<file path="config.mk">
export PLATFORM = asap7
export DESIGN_NAME = game_ctrl_flat
export DESIGN_NICKNAME = d
export VERILOG_FILES = /design/src/rtl/game_ctrl_if.sv /design/src/rtl/game_ctrl.sv /design/src/flat_wrapper.sv
export SDC_FILE = /design/constraint.sdc
export NUM_CORES = 1
export LEC_CHECK = 0
export BUFFER_PORTS_ARGS = -buffer_cell BUFx2_ASAP7_75t_R
export CORE_MARGIN = 1
export CORE_UTILIZATION = 51
export CORNER = BC
export CTS_BUF_LIST = BUFx8_ASAP7_75t_R
export CTS_CLUSTER_SIZE = 10
export DETAILED_ROUTE_END_ITERATION = 12
export PLACE_DENSITY = 0.73
export SKIP_LAST_GASP = 1
export SYNTH_ARGS = -nofsm -noshare
export SYNTH_HDL_FRONTEND = slang
export SYNTH_SLANG_ARGS = --single-unit
export TNS_END_PERCENT = 20
</file>
<file path="constraint.sdc">
# times in ps, capacitances in fF
create_clock -name clk -period 235 [get_ports clk]
set_clock_uncertainty 15 [all_clocks]
set_input_delay 11.75 -clock clk [delete_from_list [all_inputs] [get_ports clk]]
set_output_delay 11.75 -clock clk [all_outputs]
set_load 3 [all_outputs]
</file>
<file path="src/rtl/game_ctrl_if.sv">
// Signal bundle between the match sequencer and the puck datapath / VGA overlay.
// Event semantics: inputs are level signals sampled on clk; rising edges form the events.
interface game_ctrl_if;
  logic       prev_clk_cursor;
  logic       clk_cursor;
  logic       btn_start;
  logic       collide1;
  logic       collide2;
  logic       puck_clr;
  logic [3:0] score1;
  logic [3:0] score2;
  logic       game_over;
  logic       winner;
  logic [2:0] state;

  modport master (
    output prev_clk_cursor, clk_cursor, btn_start, collide1, collide2,
    input  puck_clr, score1, score2, game_over, winner, state
  );

  modport slave (
    input  prev_clk_cursor, clk_cursor, btn_start, collide1, collide2,
    output puck_clr, score1, score2, game_over, winner, state
  );
endinterface

</file>
<file path="src/rtl/game_ctrl.sv">
// Air-hockey match sequencer: IDLE -> SERVE -> PLAY -> GOAL -> OVER, scores and winner.
// All outputs are registered; the FSM state is exported on bus.state.
module game_ctrl #(
  parameter int WIN_SCORE   = 7,
  parameter int SERVE_TICKS = 30,
  parameter int GOAL_TICKS  = 60
) (
  input logic        clk,
  input logic        clr_n,
  game_ctrl_if.slave bus
);

  typedef enum logic [2:0] {
    IDLE  = 3'd0,
    SERVE = 3'd1,
    PLAY  = 3'd2,
    GOAL  = 3'd3,
    OVER  = 3'd4
  } state_t;

  localparam logic [3:0] WIN_LIM   = 4'(WIN_SCORE);
  localparam logic [7:0] SERVE_LIM = 8'(SERVE_TICKS);
  localparam logic [7:0] GOAL_LIM  = 8'(GOAL_TICKS);

  state_t     state_q, state_d;
  logic [7:0] cnt_q, cnt_d;
  logic [3:0] score1_q, score1_d;
  logic [3:0] score2_q, score2_d;
  logic       winner_q, winner_d;
  logic       puck_clr_q, game_over_q;

  logic start_s1, start_s2, start_s3;
  logic c1_q, c2_q;
  logic tick, start_ev, goal1_ev, goal2_ev, can_score;

  assign tick      = ~bus.prev_clk_cursor & bus.clk_cursor;
  assign start_ev  = start_s2 & ~start_s3;
  assign goal1_ev  = bus.collide1 & ~c1_q;
  assign goal2_ev  = bus.collide2 & ~c2_q;
  assign can_score = (score1_q < WIN_LIM) && (score2_q < WIN_LIM);

  // btn_start is asynchronous: two flops of synchronisation, a third for the edge.
  always_ff @(posedge clk or negedge clr_n) begin
    if (!clr_n) begin
      start_s1 <= 1'b0;
      start_s2 <= 1'b0;
      start_s3 <= 1'b0;
      c1_q     <= 1'b0;
      c2_q     <= 1'b0;
    end else begin
      start_s1 <= bus.btn_start;
      start_s2 <= start_s1;
      start_s3 <= start_s2;
      c1_q     <= bus.collide1;
      c2_q     <= bus.collide2;
    end
  end

  always_comb begin
    state_d  = state_q;
    cnt_d    = cnt_q;
    score1_d = score1_q;
    score2_d = score2_q;
    winner_d = winner_q;
    case (state_q)
      IDLE: begin
        if (start_ev) begin
          score1_d = 4'd0;
          score2_d = 4'd0;
          cnt_d    = 8'd0;
          state_d  = SERVE;
        end
      end
      SERVE: begin
        if (tick) begin
          if (cnt_q + 8'd1 == SERVE_LIM) begin
            cnt_d   = 8'd0;
            state_d = PLAY;
          end else begin
            cnt_d = cnt_q + 8'd1;
          end
        end
      end
      PLAY: begin
        // goal1 (left goal, point to player 2) has priority on a simultaneous hit
        if (goal1_ev) begin
          if (can_score) score2_d = score2_q + 4'd1;
          cnt_d   = 8'd0;
          state_d = GOAL;
        end else if (goal2_ev) begin
          if (can_score) score1_d = score1_q + 4'd1;
          cnt_d   = 8'd0;
          state_d = GOAL;
        end
      end
      GOAL: begin
        if (tick) begin
          if (cnt_q + 8'd1 == GOAL_LIM) begin
            cnt_d = 8'd0;
            if (score1_q == WIN_LIM || score2_q == WIN_LIM) begin
              state_d  = OVER;
              winner_d = (score2_q == WIN_LIM);
            end else begin
              state_d = SERVE;
            end
          end else begin
            cnt_d = cnt_q + 8'd1;
          end
        end
      end
      OVER: begin
        if (start_ev) begin
          score1_d = 4'd0;
          score2_d = 4'd0;
          cnt_d    = 8'd0;
          state_d  = SERVE;
        end
      end
      default: begin
        cnt_d   = 8'd0;
        state_d = IDLE;
      end
    endcase
  end

  // puck_clr and game_over follow the next state so they change on the transition edge.
  always_ff @(posedge clk or negedge clr_n) begin
    if (!clr_n) begin
      state_q     <= IDLE;
      cnt_q       <= 8'd0;
      score1_q    <= 4'd0;
      score2_q    <= 4'd0;
      winner_q    <= 1'b0;
      puck_clr_q  <= 1'b1;
      game_over_q <= 1'b0;
    end else begin
      state_q     <= state_d;
      cnt_q       <= cnt_d;
      score1_q    <= score1_d;
      score2_q    <= score2_d;
      winner_q    <= winner_d;
      puck_clr_q  <= (state_d == IDLE) || (state_d == SERVE) || (state_d == OVER);
      game_over_q <= (state_d == OVER);
    end
  end

  assign bus.state     = state_q;
  assign bus.score1    = score1_q;
  assign bus.score2    = score2_q;
  assign bus.winner    = winner_q;
  assign bus.puck_clr  = puck_clr_q;
  assign bus.game_over = game_over_q;

endmodule

</file>
<file path="src/flat_wrapper.sv">
// flat-port wrapper written by rule: the top's interface ports become plain ports
module game_ctrl_flat 
#(
  parameter int WIN_SCORE   = 7,
  parameter int SERVE_TICKS = 30,
  parameter int GOAL_TICKS  = 60
)
  (clk, clr_n, bus_prev_clk_cursor, bus_clk_cursor, bus_btn_start, bus_collide1, bus_collide2, bus_puck_clr, bus_score1, bus_score2, bus_game_over, bus_winner, bus_state);
  game_ctrl_if bus_i ();
  input logic clk;
  input logic clr_n;
  input wire logic [$bits(bus_i.prev_clk_cursor)-1:0] bus_prev_clk_cursor;
  input wire logic [$bits(bus_i.clk_cursor)-1:0] bus_clk_cursor;
  input wire logic [$bits(bus_i.btn_start)-1:0] bus_btn_start;
  input wire logic [$bits(bus_i.collide1)-1:0] bus_collide1;
  input wire logic [$bits(bus_i.collide2)-1:0] bus_collide2;
  output wire logic [$bits(bus_i.puck_clr)-1:0] bus_puck_clr;
  output wire logic [$bits(bus_i.score1)-1:0] bus_score1;
  output wire logic [$bits(bus_i.score2)-1:0] bus_score2;
  output wire logic [$bits(bus_i.game_over)-1:0] bus_game_over;
  output wire logic [$bits(bus_i.winner)-1:0] bus_winner;
  output wire logic [$bits(bus_i.state)-1:0] bus_state;
  assign bus_i.prev_clk_cursor = bus_prev_clk_cursor;
  assign bus_i.clk_cursor = bus_clk_cursor;
  assign bus_i.btn_start = bus_btn_start;
  assign bus_i.collide1 = bus_collide1;
  assign bus_i.collide2 = bus_collide2;
  assign bus_puck_clr = bus_i.puck_clr;
  assign bus_score1 = bus_i.score1;
  assign bus_score2 = bus_i.score2;
  assign bus_game_over = bus_i.game_over;
  assign bus_winner = bus_i.winner;
  assign bus_state = bus_i.state;
  game_ctrl #(.WIN_SCORE(WIN_SCORE), .SERVE_TICKS(SERVE_TICKS), .GOAL_TICKS(GOAL_TICKS)) u_core (.clk(clk), .clr_n(clr_n), .bus(bus_i));
endmodule
</file>
# Yosys cells after proc, flatten, opt, wreduce, memory -nomap -nowiden
# Index checks and enable logic that the tools add are counted.
[word_totals]
ff_bits = 27
in_bits = 7
word_cells = 80
output_inout_bits = 14
[classes]
n_lt_le_gt_ge = 2
n_eq_ne = 18
bitwise_logic = 8
n_reduce_logical = 12
add_sub_neg = 3
mux = 25
[op_table]
columns = ["op", "count"]
rows = [
  ["8-bit two-way mux", 7],
  ["8-bit one-hot mux with 4 select lines", 1],
  ["3-bit two-way mux", 8],
  ["4-bit two-way mux", 6],
  ["4-bit one-hot mux with 2 select lines", 2],
  ["2-bit by 1-bit != test with 1-bit output, second input constant", 6],
  ["3-bit one-hot mux with 4 select lines", 1],
  ["4-bit AND reduction", 3],
  ["4-bit by 1-bit adder with 4-bit output, second input constant", 2],
  ["8-bit by 1-bit adder with 8-bit output, second input constant", 1],
  ["4-bit by 3-bit == test with 1-bit output, second input constant", 2],
  ["8-bit by 5-bit == test with 1-bit output, second input constant", 1],
  ["8-bit by 6-bit == test with 1-bit output, second input constant", 1],
  ["4-bit by 3-bit < comparator with 1-bit output, second input constant", 2],
  ["3-bit by 1-bit == test with 1-bit output, second input constant", 2],
  ["3-bit by 2-bit == test with 1-bit output, second input constant", 2],
  ["3-bit == test, second input constant", 2],
  ["3-bit zero test", 2],
  ["5-bit AND reduction", 1],
  ["1-bit bitwise AND", 4],
  ["1-bit inverter", 4],
  ["1-bit logical OR", 3],
  ["3-bit by 1-bit != test with 1-bit output, second input constant", 1],
  ["2-bit != test, second input constant", 1],
  ["other kinds (3)", 3],
]

# Logic depth before layout (Yosys ltp)
# Gate-level depths: netlist (run 1).
[logic_depth]
word_depth = 9
depth_mapped = 7
mapped_depth_nobuf = 5

# Worst setup path before layout (run 1)
# No wires, ideal clock.
[synth_timing]
path_type = "reg2reg"
startpoint = "register u_core.cnt_q[0]"
endpoint = "register u_core.winner_q (netlist: u_core.bus.winner)"
t_required_ps = 204.7
path_stages_with_launch = 7
setup_ps = 15.3
path_slack_ps = 10.3
period_less_slack_ps = 224.7
arrival_time_ps = 194.4
n_path_buf = 1
path_cell_list = "DFFASRHQNx1 BUFx6f OR5x2 OR4x1 AO21x2 OR5x1 OAI21x1"
[synth_via]
elab_chain_cells = 3
[synth_lines]
columns = ["item", "line_no", "text"]
rows = [
  ["start, declared", "game_ctrl.sv:26", "logic [7:0] cnt_q, cnt_d;"],
  ["start signal, assigned", "game_ctrl.sv:138", "cnt_q <= cnt_d;"],
  ["8-bit by 1-bit adder with 8-bit output", "game_ctrl.sv:98", "if (cnt_q + 8'd1 == GOAL_LIM) begin"],
  ["8-bit by 6-bit == test with 1-bit output", "game_ctrl.sv:98", ""],
  ["4-bit AND reduction (no source line)", "n/a", ""],
  ["end signal, assigned", "game_ctrl.sv:141", "winner_q <= winner_d;"],
  ["end, declared", "game_ctrl.sv:29", "logic winner_q, winner_d;"],
]
# Every way passes these cells.
# A chain may end at the register's enable or synchronous reset.

# Worst setup path after layout (run 1)
[layout_timing]
startpoint = "register u_core.state_q[0] (netlist: u_core.bus.state[0])"
endpoint = "register u_core.cnt_q[1]"
[layout_via]
elab_chain_cells = 4
word_cells_on_any_way = 12
classes_between = "8 x eq/ne; 1 x mux; 3 x reduce/logical"
[layout_lines]
columns = ["item", "line_no", "text"]
rows = [
  ["start, declared", "game_ctrl.sv:25", "state_t state_q, state_d;"],
  ["start signal, assigned", "game_ctrl.sv:137", "state_q <= state_d;"],
  ["3-bit == test / 3-bit zero test (equally long branches)", "game_ctrl.sv:65", "case (state_q)"],
  ["2-bit OR reduction (no source line)", "n/a", ""],
  ["2-bit by 1-bit != test with 1-bit output (no source line)", "n/a", ""],
  ["4-bit AND reduction (no source line)", "n/a", ""],
]
# Several ways; a longest one is shown, not always the timed one.

==> results of run 1 <==
[final timing paths]
path                                     start                    to  slack (ps)  depth (start not counted)
hold / removal                  bus_clk_cursor   u_core.bus.puck_clr           6                          5
hold reg to reg                u_core.start_s1       u_core.start_s2          16                          1
setup / recovery           u_core.bus.state[0]       u_core.cnt_q[1]          17                          6
setup reg to reg           u_core.bus.state[0]       u_core.cnt_q[1]          17                          6
max in group asynchronous                clr_n   u_core.bus.puck_clr         155                          4
min in group asynchronous                clr_n  u_core.bus.score2[1]           9                          4
[cells in the final DEF, fill, tap and decap left out, drive strengths merged]
master      n
AND2        9
AND3        4
AND4        7
AND5        2
AO21        9
AO22        1
AO221       3
AO32        1
AOI21       7
AOI221      1
BUF        50
DFFASRHQN  26
INV        28
NAND2       8
NOR2       10
NOR3        2
OA21        2
OA211       1
OA22        2
OA31        4
OAI21       9
OAI22       3
OR2         2
OR3         8
OR4         3
OR5         5
TIEHI      26
[worst max-delay path: stages (launching register included)]
cell,delay (ps)
DFFASRHQNx1,58
INVx1,15
BUFx3,18
NAND2x1,10
AO21x1,38
OR5x1,41
OAI21x1,7
[power breakdown]
part,switching (mW),leakage [nW],internal (mW)
registers,0.0329,2.88,0.173
logic,0.166,11.6,0.126
clock network,0.0546,0.506,0.0604
[area by class of cell]
| type | instances | area [sq um] | area share |
|---|---|---|---|
| clock buffer | 3 | 0.525 | 0.0180 |
| sequential | 26 | 9.86 | 0.338 |
| timing repair buffer | 47 | 3.60 | 0.124 |
| tie | 26 | 1.14 | 0.0390 |
| clock inverter | 1 | 0.0729 | 0.00250 |
| tap | 48 | 1.40 | 0.0480 |
| multi-input combinational | 103 | 11.3 | 0.389 |
| inverter | 27 | 1.22 | 0.0420 |
[per-stage QoR]
stage               hold WS (ps)  cell area [sq um]  worst slack, ps
floorplan                  -29.0               24.6             10.3
finish                      6.16               29.1             17.4
detailed placement         -2.14               27.5             21.2
global route                7.77               29.1             12.3
CTS                         4.92               29.1             19.3
global placement           -2.03               27.5             23.1
[routing by layer]
| metal | global-route usage | routed length [um] |
|---|---|---|
| M2 | 0.157 | 164 |
| M3 | 0.150 | 218 |
| M4 | 0.0161 | 36 |
| M5 | 0.0241 | 13 |
| M6 | 0 | 0 |
| M7 | 0 | 0 |
[logic make-up (layout without fill, tap and decap cells)]
kind of cell,Yosys count,after routing,synth area share
other,1,26,0.00186
and+or+nand+nor,60,60,0.249
buffers and inverters,38,78,0.0951
DFF,26,26,0.420
AOI/OAI and AO/OA,43,43,0.234
[flip-flops by register name, summed over array words and instances, names as in the netlist]
signal,flops
u_core.start_s1,1
u_core.start_s2,1
u_core.bus.puck_clr,1
u_core.cnt_q,8
u_core.bus.winner,1
u_core.c1_q,1
u_core.bus.game_over,1
u_core.c2_q,1
u_core.bus.score1,4
u_core.start_s3,1
u_core.bus.state,2
u_core.bus.score2,4
==> qor.csv, run 1 <==
metric,value,unit
status,"complete, no violations",
"Data required, critical path",242,ps
Finished Layout Cells,281,
most common library cells after synthesis,"DFFASRHQNx1 (26), INVx1 (25), NOR2x1 (10), AND2x2 (9), OAI21x1 (9)",
worst vdd ir,5.33,mV
DIE WIDTH,8.78,um
final period utilization,0.926,
warnings from Yosys,1,
Critical Path AT,224,ps
Starting Density,0.536,
vias,1766,
Buffers on Ports,20,
synthesized area,23.5,sq um
leak pwr,15.0,nW
largest net degree at the start of global routing,27,
vias in the first global route,1673,
CP Launch Type,register,
Crit. End Element,register,
TNS Setup,0,ps
Min-Delay Path Class,input port to register,
crit-path max FO,9,
hold_buf cts,15,
CTS tree,done,
Skew-Pair Late Insertion Delay,35,ps
area grow syn2layout,24.2,%
pins over their slew limit,0,
number of gates resized after CTS,0,
total grt overflow,0,
CTS HTree Levels,1,
Fill cells,230,
Post CTS Setup Buffer Count,0,
Max-Cap Viols,0,
Post-Syn Area per Cell,0.140,sq um
Synth top area share,0.420,
Post-synth ARST share,1.00,
layout cell share with drive strength beyond 1,0.339,
final hold violations,0,
FMAX,4600,MHz
DRC viols,0,
Iteration-0 DRC Markers,43,
critical path type,register to register,
vias per inst,6.28,
unrepaired setup endpoints after global routing,no,
sequential fraction of the synthesis area,0.420,
total chip power,0.612,mW
Slew @ Worst Pin,85.2,ps
chip height,8.78,um
final setup violation count,0,
post-synth cell types,37,
std cell rows,24,
drt pass-1 iters,2,
TritonCTS Buffers,3,
clock slew at reported path FFs,14,ps
post-DP HPWL,330,um
WL per Instance,1.54,um
first-pass GRT wire length,717,um
PD cells,21000,mW/mm^2
gpl congestion,0.549,
Total Wirelength,432,um
Slew HR,0.734,
CTS sink cnt,26,
GRT Util Overall,0.0716,
Die ar.,77.1,sq um
dpl cells,262,
Main synth FF type,DFFASRHQNx1,
most instantiated library cell after synthesis,DFFASRHQNx1,
Post-Route Utilization,0.666,
Root Driver,BUFx8,
#FFs+latches synth,26,
post-layout min period,218,ps
Clock Path Buffers,2,
Ant. Diodes,0,
nets@finish,241,
Final ANT Viol Nets,0,
Ports,21,
top cell type by total area after synthesis,DFFASRHQNx1,
Area contributors post-synth,"DFFASRHQNx1 (42%), INVx1 (4.7%), OAI21x1 (4.5%), NOR2x1 (3.7%), OA31x2 (3.7%)",
post-synthesis cell count,168,
core area,43.7,sq um
No activity file was read; power rests on OpenSTA's default activity.
==> run 2, diff against run 1 <==
--- a/config.mk
+++ b/config.mk
@@ -7,12 +7,11 @@
 export LEC_CHECK = 0
 export BUFFER_PORTS_ARGS = -buffer_cell BUFx2_ASAP7_75t_R
 export CORE_MARGIN = 1
-export CORE_UTILIZATION = 51
+export CORE_UTILIZATION = 39
 export CORNER = BC
 export CTS_BUF_LIST = BUFx8_ASAP7_75t_R
 export CTS_CLUSTER_SIZE = 10
 export DETAILED_ROUTE_END_ITERATION = 12
-export PLACE_DENSITY = 0.73
 export SKIP_LAST_GASP = 1
 export SYNTH_ARGS = -nofsm -noshare
 export SYNTH_HDL_FRONTEND = slang
==> qor.csv, run 2 (synthesis results as in run 1) <==
metric,value,unit,change
internal power,0.363,mW,+1.0%
Starting Density,0.402,,-0.134
sequential power share,0.339,,+0.003
number of gates resized after CTS,0,,unchanged
Max-Cap Viols,0,,unchanged
nets@finish,243,,+0.83%
Placed Area,27.9,sq um,+1.5%
worst vdd ir,4.07,mV,-24%
Final ANT Viol Nets,0,,unchanged
"commonest non-fill, non-tap cell in the layout",BUFx2,,
area grow syn2layout,26.0,%,
Slew @ Worst Pin,89.4,ps,+4.16 ps
std cell rows,28,,+17%
Slew HR,0.721,,-0.0130
core area,58.4,sq um,+33%
leak pwr,15.1,nW,+0.95%
CTS tree,done,,
Comb power frac,0.471,,-0.005
Clock Path Buffers,2,,unchanged
PD cells,20900,mW/mm^2,-0.38%
Min-Delay Path Class,input port to register,,
drt pass-1 iters,4,,+2
vias,1761,,-0.28%
Top delay family on crit path,compound AO/OA/AOI/OAI gates,,
total grt overflow,0,,unchanged
worst path bufs/invs,2,,unchanged
CTS sink cnt,26,,unchanged
pins over their slew limit,0,,unchanged
TNS Setup,0,ps,unchanged
DRC viols,0,,unchanged
final hold violations,0,,unchanged
CP Launch Type,register,,
chip height,9.76,um,+11%
final period utilization,0.939,,+0.0131
Largest Register,u_core.cnt_q,,
most frequent cells in the layout,"BUFx2 (35), DFFASRHQNx1 (26), TIEHIx1 (26), INVx1 (25), BUFx3 (14)",,
FMAX,4530,MHz,-1.4%
layout cell share with drive strength beyond 1,0.345,,+0.00563
vias per inst,6.05,,-3.7%
hold_buf cts,15,,unchanged
TritonCTS Buffers,3,,unchanged
crit-path max FO,9,,unchanged
hold path depth,5,,unchanged
CTS HTree Levels,1,,unchanged
Iteration-0 DRC Markers,34,,-21%
clock slew at reported path FFs,15,ps,about the same
"Data required, critical path",242,ps,about the same
Sw Ratio,0.413,,about the same
critical path type,register to register,,
Multi-input gate area,11.3,sq um,unchanged
Crit. End Element,register,,
GRT Util Overall,0.0593,,-0.0123
clock power share,0.190,,+0.002
largest net degree at the start of global routing,27,,unchanged
"final std cell area, no fill",29.6,sq um,+1.4%
Ant. Diodes,0,,unchanged
"Largest stage delay, worst path",57,ps,about the same
Skew-Pair Late Insertion Delay,36,ps,about the same
Critical Path AT,228,ps,+4 ps
worst reg2reg path depth,6,,unchanged
Total Wirelength,447,um,+3.5%
WL per Instance,1.54,um,about the same
Die ar.,95.2,sq um,+23%
status,"complete, no violations",,
sequential cell area,9.86,sq um,unchanged
vias in the first global route,1586,,-5.2%
Ports,21,,unchanged
final setup violation count,0,,unchanged
Post CTS Setup Buffer Count,0,,unchanged
Fill cells,325,,+41%
Root Driver,BUFx8,,
first-pass GRT wire length,734,um,+2.4%
post-DP HPWL,337,um,+2.0%
unrepaired setup endpoints after global routing,no,,
DIE WIDTH,9.76,um,+11%
Buffers on Ports,20,,unchanged
switching power,0.256,mW,+0.98%
crit path cell chain,INVx1 > AND2x2 > AOI221x1 > BUFx3 > OAI21x1 > AO21x1,,
critical path depth,6,,unchanged
max reg flops,8,,unchanged
post-layout min period,221,ps,+3.08 ps
gpl congestion,0.548,,-0.25%
Crit-path slowest cell,DFFASRHQNx1,,
==> run 2: cell type report <==
cell class              count  share of cell area
well taps                  56              0.0553
clock inverters             1             0.00247
clock buffers               3              0.0178
tie cells                  26              0.0385
repair buffers             49               0.128
inverters                  27              0.0414
multi-input cells         103               0.383
flip-flops and latches     26               0.333
==> run 2: worst min-delay path, stage by stage <==
cell and delay (ps):
BUFx2 11, NAND2x1 15, AOI21x1 11, AOI21x1 11
OAI21x1 7
==> run 2: final timing paths <==
| kind | slack, ps | to | startpoint |
|---|---|---|---|
| min in group asynchronous | 6 | u_core.bus.score1[2] | clr_n |
| worst max-delay path | 14 | u_core.cnt_q[6] | u_core.bus.state[0] |
| worst min-delay path | 4 | u_core.bus.puck_clr | bus_clk_cursor |
| worst min register to register | 17 | u_core.start_s2 | u_core.start_s1 |
| worst max register to register | 14 | u_core.cnt_q[6] | u_core.bus.state[0] |
| max in group asynchronous | 159 | u_core.bus.puck_clr | clr_n |
==> run 2: power by group through the flow <==
stage	logic [mW]	registers, mW	clock network [mW]
after floorplan	0.233	0.206	0
after global placement	0.286	0.213	0
after detailed placement	0.285	0.214	0
after CTS	0.292	0.210	0.119
after global routing	0.304	0.213	0.123
final	0.291	0.210	0.117
==> run 2: through the flow <==
stage	setup WS, ps	cells	hold WS [ps]	power, mW	util
floorplan	10.3	193	-29.0	0.440	-
global placement	20.1	272	-2.19	0.499	0.477
detailed placement	17.2	272	-2.08	0.499	0.477
CTS	13.3	291	4.25	0.621	0.506
global route	6.58	291	6.06	0.640	0.506
finish	14.3	291	3.65	0.619	0.506
==> run 2: per-layer routing <==
layer	wire length, um	global-route usage	vias up	share of wire
M7	0	0	-	0
M1	-	-	691	-
M3	204	0.103	67	0.46
M4	25	0.0131	14	0.056
M5	14	0.0233	0	0.031
M6	0	0	0	0
M2	202	0.152	989	0.45
